===== config.mk =====
export PLATFORM = ihp-sg13g2
export DESIGN_NAME = gcd_sequencer
export DESIGN_NICKNAME = d
export VERILOG_FILES = /design/src/rtl/gcd_pkg.sv /design/src/rtl/gcd_pair_fifo.sv /design/src/rtl/gcd_sequencer.sv
export SDC_FILE = /design/constraint.sdc
export NUM_CORES = 1
export LEC_CHECK = 0
export ABC_AREA = 1
export BUFFER_PORTS_ARGS = -buffer_cell sg13g2_buf_2
export CORE_MARGIN = 20
export CORE_UTILIZATION = 30
export CTS_BUF_LIST = sg13g2_buf_8
export DETAILED_ROUTE_END_ITERATION = 10
export GPL_TIMING_DRIVEN = 0
export MAX_ROUTING_LAYER = Metal4
export PLACE_DENSITY_LB_ADDON = 0.12
export SYNTH_ARGS = -nofsm -noshare
export SYNTH_HDL_FRONTEND = slang
export SYNTH_HIERARCHICAL = 1
export SYNTH_SLANG_ARGS = --single-unit

===== constraint.sdc =====
create_clock -name clk -period 2.7 [get_ports clk]
set_input_delay 0.27 -clock clk [delete_from_list [all_inputs] [get_ports clk]]
set_output_delay 0.27 -clock clk [all_outputs]
set_load 0.1 [all_outputs]

===== src/rtl/gcd_pkg.sv =====
// Shared definitions for the GCD sequencer and the gcd engine it drives.
package gcd_pkg;

  // Operand/result width shared with the gcd engine.
  localparam int GCD_WIDTH = 7;

  // Sequencer FSM encoding.
  typedef enum logic [1:0] {
    IDLE   = 2'b00,
    LAUNCH = 2'b01,
    WAIT   = 2'b10,
    DONE   = 2'b11
  } seq_state_t;

endpackage


===== src/rtl/gcd_pair_fifo.sv =====
// Synchronous FIFO holding packed operand pairs; head is presented combinationally.
module gcd_pair_fifo
  import gcd_pkg::*;
#(
  parameter int width = 2 * GCD_WIDTH,
  parameter int depth = 4
) (
  input  logic                     clk,
  input  logic                     rst_,
  input  logic                     push,
  input  logic                     pop,
  input  logic [width-1:0]         wdata,
  output logic [width-1:0]         rdata,
  output logic [$clog2(depth):0]   count,
  output logic                     full,
  output logic                     empty
);

  localparam int AW = $clog2(depth);
  localparam logic [AW:0] FULL_CNT = (AW + 1)'(depth);

  logic [width-1:0] mem [depth];
  logic [AW-1:0]    wr_ptr;
  logic [AW-1:0]    rd_ptr;
  logic             do_push;
  logic             do_pop;

  assign full    = (count == FULL_CNT);
  assign empty   = (count == '0);
  assign do_push = push && !full;
  assign do_pop  = pop && !empty;
  assign rdata   = mem[rd_ptr];

  // Pointers wrap naturally because depth is a power of two; count tracks occupancy.
  always_ff @(posedge clk or negedge rst_) begin
    if (!rst_) begin
      wr_ptr <= '0;
      rd_ptr <= '0;
      count  <= '0;
    end else begin
      if (do_push) wr_ptr <= wr_ptr + 1'b1;
      if (do_pop)  rd_ptr <= rd_ptr + 1'b1;
      if (do_push && !do_pop)      count <= count + 1'b1;
      else if (do_pop && !do_push) count <= count - 1'b1;
    end
  end

  // Storage array, written only on an accepted push.
  always_ff @(posedge clk) begin
    if (do_push) mem[wr_ptr] <= wdata;
  end

endmodule


===== src/rtl/gcd_sequencer.sv =====
// Client-side driver for the gcd engine: queues operand pairs, launches the
// engine only when needed, covers its lack of a done strobe and its habit of
// not recomputing unchanged inputs, and returns results in order.
module gcd_sequencer
  import gcd_pkg::*;
#(
  parameter int width = GCD_WIDTH,
  parameter int depth = 4,
  parameter int tmo   = 4
) (
  input  logic             clk,
  input  logic             rst_,
  input  logic             in_valid,
  output logic             in_ready,
  input  logic [width-1:0] in_a,
  input  logic [width-1:0] in_b,
  output logic             out_valid,
  input  logic             out_ready,
  output logic [width-1:0] out_a,
  output logic [width-1:0] out_b,
  output logic [width-1:0] out_gcd,
  output logic             out_err,
  output logic [width-1:0] ia,
  output logic [width-1:0] ib,
  input  logic             eng_busy,
  input  logic [width-1:0] eng_gcd
);

  localparam int CNT_W = $clog2(depth) + 1;
  localparam int TMR_W = $clog2(tmo) + 1;
  // The timeout fires on the edge where timer would reach tmo-1.
  localparam logic [TMR_W-1:0] TMR_LAST = TMR_W'(tmo - 2);

  seq_state_t         state;
  seq_state_t         state_nx;
  logic [2*width-1:0] head;
  logic [width-1:0]   head_a;
  logic [width-1:0]   head_b;
  logic [width-1:0]   ha;
  logic [width-1:0]   hb;
  logic [width-1:0]   res;
  logic               res_err;
  logic [width-1:0]   cache_gcd;
  logic               cache_valid;
  logic [TMR_W-1:0]   timer;
  logic [CNT_W-1:0]   fifo_count;
  logic               fifo_full;
  logic               fifo_empty;
  logic               push;
  logic               pop;
  logic               same_pair;
  logic               launch;
  logic               hit;
  logic               tmo_fire;
  logic               eng_done;
  logic               load_out;

  assign in_ready  = !fifo_full;
  assign push      = in_valid && !fifo_full;
  assign head_a    = head[2*width-1:width];
  assign head_b    = head[width-1:0];
  assign same_pair = (head_a == ia) && (head_b == ib);

  gcd_pair_fifo #(
    .width (2 * width),
    .depth (depth)
  ) u_fifo (
    .clk   (clk),
    .rst_  (rst_),
    .push  (push),
    .pop   (pop),
    .wdata ({in_a, in_b}),
    .rdata (head),
    .count (fifo_count),
    .full  (fifo_full),
    .empty (fifo_empty)
  );

  // Occupancy and full flag must always agree.
  always_comb begin
    assert (fifo_full == (fifo_count == CNT_W'(depth)));
  end

  // FSM state register.
  always_ff @(posedge clk or negedge rst_) begin
    if (!rst_) state <= IDLE;
    else       state <= state_nx;
  end

  // Next-state and per-cycle control strobes.
  always_comb begin
    state_nx = state;
    pop      = 1'b0;
    launch   = 1'b0;
    hit      = 1'b0;
    tmo_fire = 1'b0;
    eng_done = 1'b0;
    load_out = 1'b0;
    unique case (state)
      IDLE: begin
        if (!fifo_empty) begin
          pop = 1'b1;
          // Unchanged inputs never restart the engine: serve from the cache,
          // or the trivial (0,0) pair that the engine was reset to.
          if (same_pair && (cache_valid || (head_a == '0 && head_b == '0))) begin
            hit      = 1'b1;
            state_nx = DONE;
          end else begin
            launch   = 1'b1;
            state_nx = LAUNCH;
          end
        end
      end
      LAUNCH: begin
        if (eng_busy) begin
          state_nx = WAIT;
        end else if (timer == TMR_LAST) begin
          tmo_fire = 1'b1;
          state_nx = DONE;
        end
      end
      WAIT: begin
        // Engine updates its result on the same edge busy falls.
        if (!eng_busy) begin
          eng_done = 1'b1;
          state_nx = DONE;
        end
      end
      DONE: begin
        // Hold the finished pair until the output register is free.
        if (!out_valid || out_ready) begin
          load_out = 1'b1;
          state_nx = IDLE;
        end
      end
      default: state_nx = IDLE;
    endcase
  end

  // Engine operands, result cache, launch timer and output register.
  always_ff @(posedge clk or negedge rst_) begin
    if (!rst_) begin
      ia          <= '0;
      ib          <= '0;
      cache_valid <= 1'b0;
      cache_gcd   <= '0;
      timer       <= '0;
      out_valid   <= 1'b0;
      out_a       <= '0;
      out_b       <= '0;
      out_gcd     <= '0;
      out_err     <= 1'b0;
    end else begin
      if (launch) begin
        ia          <= head_a;
        ib          <= head_b;
        timer       <= '0;
        cache_valid <= 1'b0;
      end else if (state == LAUNCH) begin
        timer <= timer + 1'b1;
      end
      if (eng_done) begin
        cache_gcd   <= eng_gcd;
        cache_valid <= 1'b1;
      end
      if (load_out) begin
        out_valid <= 1'b1;
        out_a     <= ha;
        out_b     <= hb;
        out_gcd   <= res;
        out_err   <= res_err;
      end else if (out_ready) begin
        out_valid <= 1'b0;
      end
    end
  end

  // Held pair and its pending result; always written before DONE reads them.
  always_ff @(posedge clk) begin
    if (pop) begin
      ha <= head_a;
      hb <= head_b;
    end
    if (hit) begin
      res     <= cache_valid ? cache_gcd : '0;
      res_err <= 1'b0;
    end else if (tmo_fire) begin
      res     <= '0;
      res_err <= 1'b1;
    end else if (eng_done) begin
      res     <= eng_gcd;
      res_err <= 1'b0;
    end
  end

endmodule


==> results of run 1 <==
==> cell families (layout without fill, tap and decap cells) <==
| kind of cell | Yosys count | count (layout) | share of synthesized area [%] |
|---|---|---|---|
| and+or+nand+nor | 241 | 241 | 17.1 |
| AOI/OAI and AO/OA | 161 | 161 | 13.2 |
| xor gates and xnor gates | 17 | 17 | 2.17 |
| muxes | 9 | 9 | 1.44 |
| other | 2 | 78 | 0.128 |
| DFF | 135 | 135 | 58.2 |
| buffers and inverters | 111 | 292 | 7.70 |
==> metrics by stage <==
step	std cells	hold slack, ns	utilization (%)	instance area [um^2]	setup WS, ns
global route	933	0.140	38.7	14200	0.0176
finish	933	0.167	38.7	14200	0.279
floorplan	752	0.267	-	11900	1.08
detailed placement	857	0.280	34.8	12800	0.00677
CTS	915	0.147	38.1	14000	0.00439
global placement	815	0.278	34.0	12500	0.461
==> Yosys cell counts <==
| library cell | count |
|---|---|
| buf_1 | 14 |
| nor2_1 | 33 |
| buf_4 | 5 |
| inv_1 | 74 |
| a21oi_2 | 2 |
| dfrbpq_1 | 135 |
| a22oi_1 | 15 |
| nor3_1 | 2 |
| xor2_1 | 2 |
| xnor2_1 | 15 |
| buf_2 | 2 |
| nor3_2 | 4 |
| a221oi_1 | 1 |
| nand3_1 | 19 |
| buf_8 | 10 |
| inv_2 | 6 |
| nand2_1 | 147 |
| nand4_1 | 4 |
| mux2_1 | 9 |
| nand2_2 | 17 |
| nor2b_2 | 1 |
| nor2b_1 | 3 |
| o21ai_1 | 104 |
| tiehi | 2 |
| nor2_2 | 9 |
| a21oi_1 | 39 |
| and2_1 | 2 |
==> how the worst max path moves through the flow <==
stage	from	endpoint	depth (start not counted)
floorplan	u_fifo/rd_ptr[0]	ia[4]	17
global placement	u_fifo/rd_ptr[0]	ia[2]	16
detailed placement	u_fifo/rd_ptr[0]	ia[2]	19
CTS	u_fifo/rd_ptr[0]	ia[2]	18
global route	u_fifo/rd_ptr[0]	ia[3]	20
finish	u_fifo/rd_ptr[0]	ia[3]	20
==> registers in the layout, indices dropped and copies added, names as in the netlist <==
name and flops:
u_fifo/mem 56, cache_gcd 7, ha 7, hb 7
ia 7, ib 7, out_a 7, out_b 7
out_gcd 7, res 7, timer 3, u_fifo/count 3
state 2, u_fifo/rd_ptr 2, u_fifo/wr_ptr 2, cache_valid 1
out_err 1, out_valid 1, res_err 1
==> layout make-up <==
class	instances	area, um^2	share of cell area (%)
repair buffers	125	1100	7.73
flip-flops and latches	135	6610	46.6
inverters	80	446	3.14
clock buffers	49	1160	8.14
tie cells	78	566	3.98
clock inverters	7	38.1	0.268
multi-input cells	428	3860	27.2
plain buffers	31	428	3.01
==> what timing repair did <==
item	in CTS	in global routing
pin swaps	1	7
setup buffers	2	18
setup endpoints to repair	7	21
gates resized for setup	0	2
hold buffers	0	0
==> critical path: cells and delay by family, from the launching register on <==
kind	cells	cell delay, ns
AOI/OAI and AO/OA	3	0.22
buffers and inverters	9	1.24
DFF	1	0.19
and+or+nand+nor	8	0.62
==> power groups by stage <==
stage,clock (mW),combinational [mW],sequential [mW]
global placement,0,3.15,4.32
global route,2.10,3.82,4.39
finish,1.98,3.48,4.31
detailed placement,0,3.31,4.34
CTS,2.01,3.35,4.32
floorplan,0,1.64,4.99
==> per-layer routing <==
layer / track usage (%) / up-vias
Metal3: 10.2 / 88
Metal1: - / 2738
Metal2: 14.9 / 2226
Metal5: - / -
Metal4: 0.0399 / 0
==> metrics, run 1 <==
DR WL Metal4 607 um; top cells by area, synth dfrbpq_1 58%, nand2_1 9.4%, o21ai_1 8.3%; CP Cell Sequence inv_1, buf_1, buf_2, buf_1, buf_1, nand2_1, a22oi_1, buf_2, nor2_1, nand2_1, nor2b_1, a21oi_2, inv_1, nand2_1, nand2_2, nor2_2, buf_8, buf_1, nand2_2, o21ai_1; final setup vio count 0; fin crit period 2.42 ns; DRC viols 0; tapcell count 0; setup TNS 0 ns; total track usage 8.52%; Yosys top cell by area dfrbpq_1; Synth Area per Inst 16.8 um^2; most frequent CP cell buf_1; max cap viols 0; CTS Buf Count 49; Clock power frac 20.2%; Final Hold Fails 0; uppermost layer routed Metal4; Initial Utilization 30.9%; # nets final 954; Iteration-0 DRC Markers 208; worst hold path depth 3; FILL cells 2,354; reg-to-reg startpoint u_fifo/rd_ptr[0]; WP data required 2.86 ns; final antenna-violating net count 0; largest net degree at the start of global routing 17; CP max FO 8; Skew-Pair Late Insertion Delay 0.30 ns; Max H-tree Level 5; commonest non-fill, non-tap cell in the layout nand2_1; clock slew seen by the registers of the worst setup and hold paths 0.02 ns; P_sw 3.32 mW; Mapped Area 11,400 um^2; period utilisation layout 89.7%; WHS Endpoint cache_gcd[2]; internal power 6.46 mW; DR WL Metal3 11.3 mm; Total Power 9.78 mW; TritonRoute pass-1 iters 4; Mapped Cells 676; Via Count 5,052; Die Y 235 um; max-fanout violation count 1; wire length on Metal2 13.1 mm; # clock sinks 135; min-delay worst type primary input to flip-flop; # IOs 64; Comb pwr share 35.6%; pwr/cell area 688 nW/um^2; routability cong. 0.589; total global routing overflow 0; most frequent cells in the layout 147 x nand2_1, 135 x dfrbpq_1, 104 x o21ai_1; vias per inst 5.41; Least-Margin Pin Slew 0.400 ns; CTS tree done; die area 55,000 um^2; crit path launch type flip-flop; final WL 25.0 mm; diode count 0; Fmax achieved 0.413 GHz; post-synth top area share 58.2%; row count 50; vias in the first global route 5,343; area grow syn2layout 25.0%; switching share of power 33.9%; Worst setup EP type flip-flop; clock root cell buf_8; first-pass GRT wire length 37.8 mm; Slew Viols, Final 0; synth warn 4; leak pwr 1480 nW; FF-to-FF setup slack 0.28 ns; Flop pwr share 44.1%; Hold Path Origin eng_gcd[2]; FF+latch count, synth 135; status finished with violations; WP data arrival 2.58 ns; Worst path slowest cell buf_1; violated checks max-fanout violations; clk_skew 0.00823 ns; sequential element share of the synthesized area 58.2%; synth unique cells 27; DR WL/cell 26.8 um; Die Wd 235 um; CP peak stage delay 0.23 ns; share of cells above drive strength 1 19.1%; core area 36,700 um^2; maximum VDD drop 0.0469 V; RSZ-0062 raised after global routing no; Slew Limit Headroom 84.0%; detailed placement HPWL 19.3 mm; CP Class flip-flop to flip-flop; deepest clock path buffer count 3; initial antenna violation count 0; PortBufs 63; R2R cell count 20; reg2reg end ia[3]
No activity file was read; power rests on OpenSTA's default activity.
==> run 2, diff against run 1 <==
PLACE_DENSITY_LB_ADDON = 0.1   (was 0.12)
==> metrics, run 2 (synthesis results as in run 1) <==
Slew Viols, Final 0 (unchanged); Fmax achieved 0.410 GHz (-0.66%); fin crit period 2.44 ns (+0.0160 ns); max cap viols 0 (unchanged); area grow syn2layout 24.9% (about the same); vias per inst 5.54 (+2.4%); WP data arrival 2.61 ns (+0.03 ns); worst hold path depth 3 (unchanged); # clock sinks 135 (unchanged); reg2reg end ib[6]; post-placement cell area 12,800 um^2 (about the same); DRC viols 0 (unchanged); maximum VDD drop 0.0109 V (-77%); CP max FO 8 (unchanged); TritonRoute pass-1 iters 4 (unchanged); WP data required 2.87 ns (about the same); core area 36,700 um^2 (unchanged); DR WL/cell 27.5 um (+2.7%); violated checks max-fanout violations; largest net degree at the start of global routing 17 (unchanged); Die Y 235 um (unchanged); clock slew seen by the registers of the worst setup and hold paths 0.03 ns (about the same); pre-CTS setup slack -0.0103 ns (-0.0171 ns); final setup vio count 0 (unchanged); Worst setup EP type flip-flop; total global routing overflow 0 (unchanged); diode count 0 (unchanged); deepest clock path buffer count 3 (unchanged); post-route cell area 14,200 um^2 (about the same); Max H-tree Level 5 (unchanged); min-delay worst type primary input to flip-flop; Slew Limit Headroom 85.2% (+1.1 points); commonest non-fill, non-tap cell in the layout nand2_1; Crit. Startpoint u_fifo/rd_ptr[0]; CP peak stage delay 0.23 ns (about the same); DR WL Metal4 870 um (+43%); CP Class flip-flop to flip-flop; total track usage 8.78% (+0.26 points); CTS tree done; cts-stage hold buffer count 0 (unchanged); Skew-Pair Late Insertion Delay 0.30 ns (about the same); routability cong. 0.582 (-1.1%); vias in the first global route 5,459 (+2.2%); Setup WS post-layout 0.263 ns (-0.0160 ns); # nets final 954 (unchanged); CTS Buf Count 49 (unchanged); clock root cell buf_8; Hold Slack 0.161 ns (-0.00653 ns); Final Hold Fails 0 (unchanged); Initial Utilization 30.9% (unchanged); first-pass GRT wire length 39.0 mm (+3.1%); leak pwr 1480 nW (+0.21%); crit path launch type flip-flop; WHS Endpoint cache_gcd[2]; detailed placement HPWL 19.6 mm (+1.9%); share of cells above drive strength 1 19.2% (+0.11 points); CP delay by family, top buffers and inverters; Hold Path Origin eng_gcd[2]; pwr/cell area 690 nW/um^2 (+0.32%); WP buf/inv 9 (unchanged); Biggest register u_fifo/mem; # IOs 64 (unchanged); most frequent cells in the layout 147 x nand2_1, 135 x dfrbpq_1, 104 x o21ai_1; max-fanout violation count 1 (unchanged); reg-to-reg startpoint u_fifo/rd_ptr[0]; PortBufs 63 (unchanged); FF-to-FF setup slack 0.26 ns (-0.02 ns); tapcell count 0 (unchanged); clk_skew 0.00599 ns (-0.00224 ns); period utilisation layout 90.3% (+0.59 points); Via Count 5,171 (+2.4%); RSZ-0062 raised after global routing no; wire length on Metal2 13.3 mm (+1.7%); Die Wd 235 um (unchanged); row count 50 (unchanged); final WL 25.6 mm (+2.7%); final antenna-violating net count 0 (unchanged); Worst path slowest cell buf_1; status finished with violations; FILL cells 2,344 (-0.42%); Iteration-0 DRC Markers 202 (-2.9%); initial antenna violation count 0 (unchanged); CP Cell Sequence inv_1, buf_1, buf_2, buf_1, buf_1, nand2_1, a22oi_1, buf_2, nor2_1, nand2_1, nor2b_1, a21oi_2, inv_1, nand2_1, nand2_2, nor2_2, buf_8, buf_1, nand2_1, o21ai_1; R2R cell count 20 (unchanged); die area 55,000 um^2 (unchanged); Least-Margin Pin Slew 0.372 ns (-0.0279 ns); DR WL Metal3 11.5 mm (+1.8%); max FFs per register 56 (unchanged)
[run 2: changes by cell type in the layout (fill, tap and decap cells not counted)]
cell,previous run,this run
buf_1,66,65
buf_2,71,73
buf_8,63,62
[run 2: worst max path at each step]
stage	endpoint	slack (ns)	cells past startpoint
2_1_floorplan	ia[4]	1.08	17
3_3_place_gp	ia[2]	0.46	14
4_1_cts	ib[6]	0.02	18
5_1_grt	ib[6]	0.02	20
6_report	ib[6]	0.26	20
3_5_place_dp	ia[3]	-0.01	18
[run 2: cell type report]
class	count	area [um^2]	share of cell area, %
buffer	31	428	3.02
clock buffer	49	1160	8.14
inverter	80	446	3.14
multi-input combinational	428	3860	27.2
tie	78	566	3.99
timing repair buffer	125	1090	7.64
sequential	135	6610	46.6
clock inverter	7	38.1	0.268
[run 2: worst register-to-register path, stage delays in order (launching register included)]
cell      delay [ns]
dfrbpq_1        0.19
inv_1           0.04
buf_1           0.12
buf_2           0.18
buf_1           0.14
buf_1           0.23
nand2_1         0.10
a22oi_1         0.10
buf_2           0.14
nor2_1          0.07
nand2_1         0.07
nor2b_1         0.05
a21oi_2         0.09
inv_1           0.06
nand2_1         0.06
nand2_2         0.06
nor2_2          0.17
buf_8           0.13
buf_1           0.18
nand2_1         0.09
o21ai_1         0.05
[run 2: through the flow]
stage / utilization (%) / setup TNS, ns / total power, mW / cells
3_3_place_gp: 34.0 / 0 / 7.46 / 815
3_5_place_dp: 34.8 / -0.0103 / 7.65 / 856
2_1_floorplan: - / 0 / 6.64 / 752
6_report: 38.6 / 0 / 9.80 / 933
5_1_grt: 38.6 / 0 / 10.3 / 933
4_1_cts: 38.3 / 0 / 9.75 / 919
[run 2: where the power goes]
group | internal [mW] | switching [mW]
Sequential | 3.97 | 0.335
Combinational | 1.14 | 2.35
Clock | 1.33 | 0.673
Total | 6.44 | 3.35
[run 2: timing repair]
item	CTS	global route
setup buffers	7	13
gates resized for setup	0	3
setup endpoints to repair	8	21
endpoints found under the hold margin	0	0
pin swaps	3	5
[run 2: layer usage]
layer   GRT usage [%]  share of wire (%)
Metal2           15.5                 52
Metal5              -                  0
Metal3           10.3                 45
Metal4          0.136                3.4
